`config.mk`:
```
export PLATFORM = asap7
export DESIGN_NAME = fifo_param_buffer
export DESIGN_NICKNAME = d
export VERILOG_FILES = /design/src/rtl/fifo_param_buffer_pkg.sv /design/src/rtl/fifo_sdp_ram.sv /design/src/rtl/fifo_param_buffer.sv
export VERILOG_INCLUDE_DIRS = /design/src /design/src/rtl
export SDC_FILE = /design/constraint.sdc
export NUM_CORES = 1
export LEC_CHECK = 0
export BUFFER_PORTS_ARGS = -buffer_cell BUFx4_ASAP7_75t_R
export CORE_ASPECT_RATIO = 1.25
export CORE_MARGIN = 1
export CORE_UTILIZATION = 40
export CORNER = TC
export CTS_CLUSTER_SIZE = 20
export DETAILED_ROUTE_END_ITERATION = 8
export PLACE_DENSITY = 0.57
export SLEW_MARGIN = 15
export SYNTH_ARGS = -nofsm -noshare
export SYNTH_HDL_FRONTEND = slang
export SYNTH_SLANG_ARGS = --single-unit
```
`constraint.sdc`:
```
# times in ps, capacitances in fF
create_clock -name clk -period 1020 [get_ports clk]
set_input_delay 153 -clock clk [delete_from_list [all_inputs] [get_ports clk]]
set_output_delay 153 -clock clk [all_outputs]
set_load 0.5 [all_outputs]
```
`src/rtl/fifo_defs.vh`:
```
// rtl/fifo_defs.vh - width derivation and parameter range checks shared by FIFO variants
`ifndef FIFO_DEFS_VH
`define FIFO_DEFS_VH

// Pointer width: one bit per address line of a power-of-two store.
`define FIFO_AW(depth) $clog2(depth)

// Occupancy width: one extra bit so a completely full store (count == depth) is representable.
`define FIFO_CNT_W(depth) ($clog2(depth) + 1)

// Depth must be a power of two so the pointers wrap by natural rollover.
`define FIFO_DEPTH_OK(depth) (((depth) >= 4) && (((depth) & ((depth) - 1)) == 0))

// Almost-full threshold has to sit strictly between empty and full.
`define FIFO_AF_OK(af, depth) (((af) >= 1) && ((af) <= ((depth) - 1)))

// Almost-empty threshold must leave at least two levels above it.
`define FIFO_AE_OK(ae, depth) (((ae) >= 0) && ((ae) <= ((depth) - 2)))

`endif

```
`src/rtl/fifo_param_buffer_pkg.sv`:
```
// rtl/fifo_param_buffer_pkg.sv - status flag bundle and flag derivation for the parametrised FIFO
package fifo_param_buffer_pkg;

    // All occupancy-derived flags travel together so they are always registered from one count.
    typedef struct packed {
        logic empty;
        logic full;
        logic almost_full;
        logic almost_empty;
    } fifo_status_t;

    // Flag values held while in reset (empty store).
    localparam fifo_status_t FIFO_STATUS_RESET = '{
        empty:        1'b1,
        full:         1'b0,
        almost_full:  1'b0,
        almost_empty: 1'b1
    };

    // Derive every flag from a single occupancy value.
    function automatic fifo_status_t fifo_status(
        input int unsigned count,
        input int unsigned depth,
        input int unsigned af_thresh,
        input int unsigned ae_thresh
    );
        fifo_status_t s;
        s.empty        = (count == 0);
        s.full         = (count == depth);
        s.almost_full  = (count >= af_thresh);
        s.almost_empty = (count <= ae_thresh);
        return s;
    endfunction

endpackage

```
`src/rtl/fifo_sdp_ram.sv`:
```
// rtl/fifo_sdp_ram.sv - simple dual-port store: synchronous write, asynchronous read address path
module fifo_sdp_ram #(
    parameter int DATA_W = 8,
    parameter int DEPTH  = 64,
    parameter int AW     = $clog2(DEPTH)
) (
    input  logic              clk,
    input  logic              wr_en,
    input  logic [AW-1:0]     wr_addr,
    input  logic [DATA_W-1:0] wr_data,
    input  logic [AW-1:0]     rd_addr,
    output logic [DATA_W-1:0] rd_data
);

    logic [DATA_W-1:0] mem [DEPTH];

    // Contents are deliberately not reset; the control logic never reads an unwritten entry.
    always_ff @(posedge clk) begin
        if (wr_en) begin
            mem[wr_addr] <= wr_data;
        end
    end

    assign rd_data = mem[rd_addr];

endmodule

```
`src/rtl/fifo_param_buffer.sv`:
```
// rtl/fifo_param_buffer.sv - parametrised synchronous FIFO with thresholds and standard/FWFT read
`include "fifo_defs.vh"

module fifo_param_buffer
    import fifo_param_buffer_pkg::*;
#(
    parameter int DATA_W    = 8,
    parameter int DEPTH     = 64,
    parameter int AF_THRESH = 56,
    parameter int AE_THRESH = 8,
    parameter int FWFT      = 0
) (
    input  logic                          clk,
    input  logic                          rst,
    input  logic                          wr_en,
    input  logic [DATA_W-1:0]             buf_in,
    input  logic                          rd_en,
    output logic [DATA_W-1:0]             buf_out,
    output logic                          rd_valid,
    output logic                          buf_empty,
    output logic                          buf_full,
    output logic                          buf_almost_full,
    output logic                          buf_almost_empty,
    output logic                          overflow,
    output logic                          underflow,
    output logic [`FIFO_CNT_W(DEPTH)-1:0] fifo_counter
);

    localparam int AW    = `FIFO_AW(DEPTH);
    localparam int CNT_W = `FIFO_CNT_W(DEPTH);

    // Refuse to elaborate with parameters the pointer/flag logic cannot honour.
    generate
        if (!`FIFO_DEPTH_OK(DEPTH)) begin : g_bad_depth
            $error("fifo_param_buffer: DEPTH must be a power of two and at least 4");
        end
        if (!`FIFO_AF_OK(AF_THRESH, DEPTH)) begin : g_bad_af
            $error("fifo_param_buffer: AF_THRESH must lie in 1..DEPTH-1");
        end
        if (!`FIFO_AE_OK(AE_THRESH, DEPTH)) begin : g_bad_ae
            $error("fifo_param_buffer: AE_THRESH must lie in 0..DEPTH-2");
        end
    endgenerate

    logic [AW-1:0]     wr_ptr;
    logic [AW-1:0]     rd_ptr;
    logic              rd_ok;
    logic              wr_ok;
    logic [CNT_W-1:0]  count_next;
    fifo_status_t      status_next;
    logic [DATA_W-1:0] ram_rd_data;

    // A read frees a slot in the same cycle, so a full FIFO still takes a simultaneous write.
    assign rd_ok       = rd_en & ~buf_empty;
    assign wr_ok       = wr_en & (~buf_full | rd_ok);
    assign count_next  = fifo_counter + CNT_W'(wr_ok) - CNT_W'(rd_ok);
    assign status_next = fifo_status(32'(count_next), DEPTH, AF_THRESH, AE_THRESH);

    // Pointers, occupancy, flags and error pulses; flags follow the next count so they track fifo_counter.
    always_ff @(posedge clk) begin
        if (!rst) begin
            wr_ptr           <= '0;
            rd_ptr           <= '0;
            fifo_counter     <= '0;
            buf_empty        <= FIFO_STATUS_RESET.empty;
            buf_full         <= FIFO_STATUS_RESET.full;
            buf_almost_full  <= FIFO_STATUS_RESET.almost_full;
            buf_almost_empty <= FIFO_STATUS_RESET.almost_empty;
            overflow         <= 1'b0;
            underflow        <= 1'b0;
        end else begin
            if (wr_ok) begin
                wr_ptr <= wr_ptr + AW'(1);
            end
            if (rd_ok) begin
                rd_ptr <= rd_ptr + AW'(1);
            end
            fifo_counter     <= count_next;
            buf_empty        <= status_next.empty;
            buf_full         <= status_next.full;
            buf_almost_full  <= status_next.almost_full;
            buf_almost_empty <= status_next.almost_empty;
            overflow         <= wr_en & ~wr_ok;
            underflow        <= rd_en & ~rd_ok;
        end
    end

    // Writes are gated by reset so a request in a reset cycle leaves no trace.
    fifo_sdp_ram #(
        .DATA_W (DATA_W),
        .DEPTH  (DEPTH),
        .AW     (AW)
    ) u_ram (
        .clk     (clk),
        .wr_en   (wr_ok & rst),
        .wr_addr (wr_ptr),
        .wr_data (buf_in),
        .rd_addr (rd_ptr),
        .rd_data (ram_rd_data)
    );

    generate
        if (FWFT == 0) begin : g_std_read
            // Standard read: capture the head on an accepted read and flag it for exactly one cycle.
            always_ff @(posedge clk) begin
                if (!rst) begin
                    buf_out  <= '0;
                    rd_valid <= 1'b0;
                end else begin
                    rd_valid <= rd_ok;
                    if (rd_ok) begin
                        buf_out <= ram_rd_data;
                    end
                end
            end
        end else begin : g_fwft_read
            // Fall-through: the head is always presented; forced to zero while nothing is stored.
            always_comb begin
                buf_out  = buf_empty ? '0 : ram_rd_data;
                rd_valid = ~buf_empty;
            end
        end
    endgenerate

endmodule
```
==> impl_metrics.py <==
metrics = {
    "floorplanning": {
        "core_area_um2": 931,
        "number_of_placement_rows": 126,
        "floorplan.die_area_um2": 1070,
        "die_w_um": 29.4,
        "start_util_pct": 40.4,
        "die-height_um": 36.3,
        "io_pins": 34,
    },
    "pwr": {
        "leakage_uw": 0.367,
        "vdd_drop_max_mv": 1.48,
        "seqPwrFrac_pct": 48.6,
        "power.share.combinational_pct": 21.0,
        "internal_power_uw": 1060,
        "netSwitchingFraction_pct": 27.8,
        "power_frac_clock_pct": 30.4,
        "p_sw_uw": 410,
        "pwr_density_cell_nw_per_um2": 3860,
    },
    "outcome": {
        "run_status": "completed",
    },
    "worst_setup_path": {
        "crit_path_end_kind": "register",
        "critical_path.slowest_cell": "DFFHQNx3_ASAP7_75t_R",
        "critical_path.max_stage_delay_ps": 157,
        "worst-endpoint-arrival_ps": 667,
        "startpoint_class": "register",
        "timing.critical_path.cells": "BUFx10 -> BUFx24 -> NOR2x1 -> AO21x1 -> AO221x1 -> OA22x2 -> AO21x1 -> AO221x1",
        "critPathRequiredTime_ps": 1117,
        "critical_path.max_fanout": 84,
        "criticalPathCategory": "register to register",
    },
    "clock_tree": {
        "postCtsSetupRepairBufs": 0,
        "clock_sink_count": 546,
        "root_buffer": "BUFx8_ASAP7_75t_R",
        "cts_inserted_buffers": 31,
        "post_cts_hold_buffer_count": 0,
        "cts_tree": "done",
        "htreeDepth": 1,
        "cts_max_path_buffers": 3,
        "insertion_delay_ps": 105,
        "cts.clk_slew.worst_paths_ps": 17,
        "cts_resized": 0,
    },
    "placement": {
        "io_buffer_count": 33,
        "gp_congestion": 0.574,
        "placed_cells": 3098,
        "dp_hpwl_mm": 5.05,
        "placement.cell_area_um2": 369,
    },
    "final_layout": {
        "area_growth_syn_to_layout_pct": 1.27,
        "final_nets": 2831,
        "post_layout_util_pct": 40.9,
        "drive_gt1_share_pct": 15.2,
        "antenna_cells_inserted": 0,
        "design_area_um2": 381,
        "instances_no_fill": 3158,
    },
    "synthesis": {
        "synth.top_cell.area_share_pct": 42.3,
        "yosys_most_used_dff": "DFFHQNx1_ASAP7_75t_R",
        "yosys_warnings": 1,
        "post_synth.cell_area_avg_um2": 0.126,
        "proportion_of_synthesized_chip_area_in_sequential_cells_pct": 42.3,
        "synth_most_common_cell": "AO21x1_ASAP7_75t_R",
        "synth_seq_cells": 546,
        "netlist_instances": 2992,
        "syn-cell-area_um2": 376,
        "count_of_different_cell_masters_after_synthesis": 35,
        "ys_top_cells_by_area": "DFFHQNx1_ASAP7_75t_R, AO21x1_ASAP7_75t_R, NOR2x1_ASAP7_75t_R",
        "mappedNetlistNets": 3005,
        "async_set_or_reset_flop_fraction_in_the_synthesized_netlist_pct": 0,
        "synth_area_leader_cell": "DFFHQNx1_ASAP7_75t_R",
        "ys_top_cells_by_count": "AO21x1_ASAP7_75t_R, NOR2x1_ASAP7_75t_R, DFFHQNx1_ASAP7_75t_R",
    },
    "timing": {
        "rsz0062_at_grt": "no",
        "drv_slew": 0,
        "fin_crit_ps": 570,
        "max_slew_margin_vs_limit_pct": 10.2,
        "tightestPinTransition_ps": 287,
        "final.setup_skew_ps": 10.9,
        "maxClockFrequency_ghz": 1.75,
        "fin_setup_tns_ps": 0,
        "setup-violations-final": 0,
        "finalHoldViolCount": 0,
        "layout_worst_path_cycle_share_pct": 55.9,
    },
    "global_routing": {
        "grt_pass1_wl_mm": 12.4,
        "grt.total_usage_pct": 9.15,
        "grt_max_degree": 170,
        "grt-ovfl-total": 0,
        "first_global_vias": 21700,
    },
    "detailed_routing": {
        "postRouteWirelength_mm": 8.31,
        "ant_nets": 0,
        "vias": 24000,
        "drt-wirelength-per-cell_um": 2.63,
        "drt_iter0_markers": 641,
        "route.m3.wl_mm": 4.29,
        "route.detailed.drc": 0,
        "drt-m2-wl_mm": 3.32,
        "via_density": 7.61,
        "drtPass1Iterations": 4,
        "dr_wl_m4_um": 530,
    },
    "run": {
        "timing.max_cap.violations": 0,
    },
    "min_path": {
        "hp-class": "register to register",
    },
}
[metal layers]
layer  global-route usage, %  vias to the layer above  share of wire, %
M3                      20.2                      959                52
M7                         0                        -                 0
M4                      1.38                      112               6.4
M5                      1.39                        0               2.0
M6                         0                        0                 0
M1                         -                     9488                 -
M2                      21.0                    13500                40
[power groups by stage]
| stage | clock network, uW | registers [uW] | logic [uW] |
|---|---|---|---|
| after detailed placement | 0 | 738 | 305 |
| after global placement | 0 | 738 | 305 |
| after floorplan | 0 | 725 | 275 |
| after global routing | 471 | 716 | 322 |
| final | 447 | 716 | 309 |
| after CTS | 453 | 717 | 306 |
[layout by cell type, fill, tap and decap left out, drive strengths merged]
cell type / count
OA21: 82
OAI22: 1
OA211: 129
AND5: 2
OR3: 7
AO21: 653
AOI21: 3
OA22: 16
BUF: 102
INV: 296
OAI21: 2
NOR3: 2
AO32: 2
XNOR2: 10
NAND2: 147
DFFHQN: 546
AND2: 63
OA221: 16
AND4: 8
FA: 1
AO221: 72
AND3: 51
OR2: 3
NOR2: 626
AOI211: 1
OR4: 1
[cell families (layout without fill, tap and decap cells)]
family	after synthesis	count (layout)	share of synthesized area, %
compound gates	977	977	26.1
xor+xnor	10	10	0.426
fa+ha+maj	1	1	0.0542
buf+inv	548	398	9.12
flops	546	546	42.3
simple gates	910	910	22.0
[sequential cells by signal, indices dropped and copies added, names as in the netlist]
| name | flops |
|---|---|
| underflow | 1 |
| rd_valid | 1 |
| buf_out | 8 |
| fifo_counter | 7 |
| rd_ptr | 6 |
| wr_ptr | 6 |
| buf_almost_full | 1 |
| buf_empty | 1 |
| buf_full | 1 |
| overflow | 1 |
| buf_almost_empty | 1 |
| u_ram.mem | 512 |
[worst paths after layout]
| path | cells after the start | from | endpoint | slack (ps) |
|---|---|---|---|---|
| setup / recovery | 8 | rd_ptr[0] | buf_out[1] | 450 |
| hold / removal | 2 | u_ram.mem[62][6] | u_ram.mem[62][6] | 65 |
| setup reg to reg | 8 | rd_ptr[0] | buf_out[1] | 450 |
| hold reg to reg | 2 | u_ram.mem[62][6] | u_ram.mem[62][6] | 65 |
[cell type report]
type,instances,area [um2]
Inverter,295,12.9
Timing Repair Buffer,46,5.26
Tap cell,316,9.21
Fill cell,4567,550
Multi-Input combinational cell,1898,183
Clock inverter,1,0.0729
Clock buffer,56,11.6
Sequential cell,546,159
[stage by stage]
stage	total power (uW)	setup WS, ps	hold WS, ps
floorplan	999	565	63.4
global placement	1040	501	64.7
detailed placement	1040	501	64.9
CTS	1480	511	65.5
global route	1510	472	67.3
finish	1470	450	65.1
[critical path, delay by kind of cell (launching register included)]
family	cells	cell delay, ps
buffers and inverters	2	126
AND/OR/NAND/NOR	1	33
AO/OA/AOI/OAI	5	150
flip-flops	1	157
Note: power is estimated with default switching activity, not from simulation.
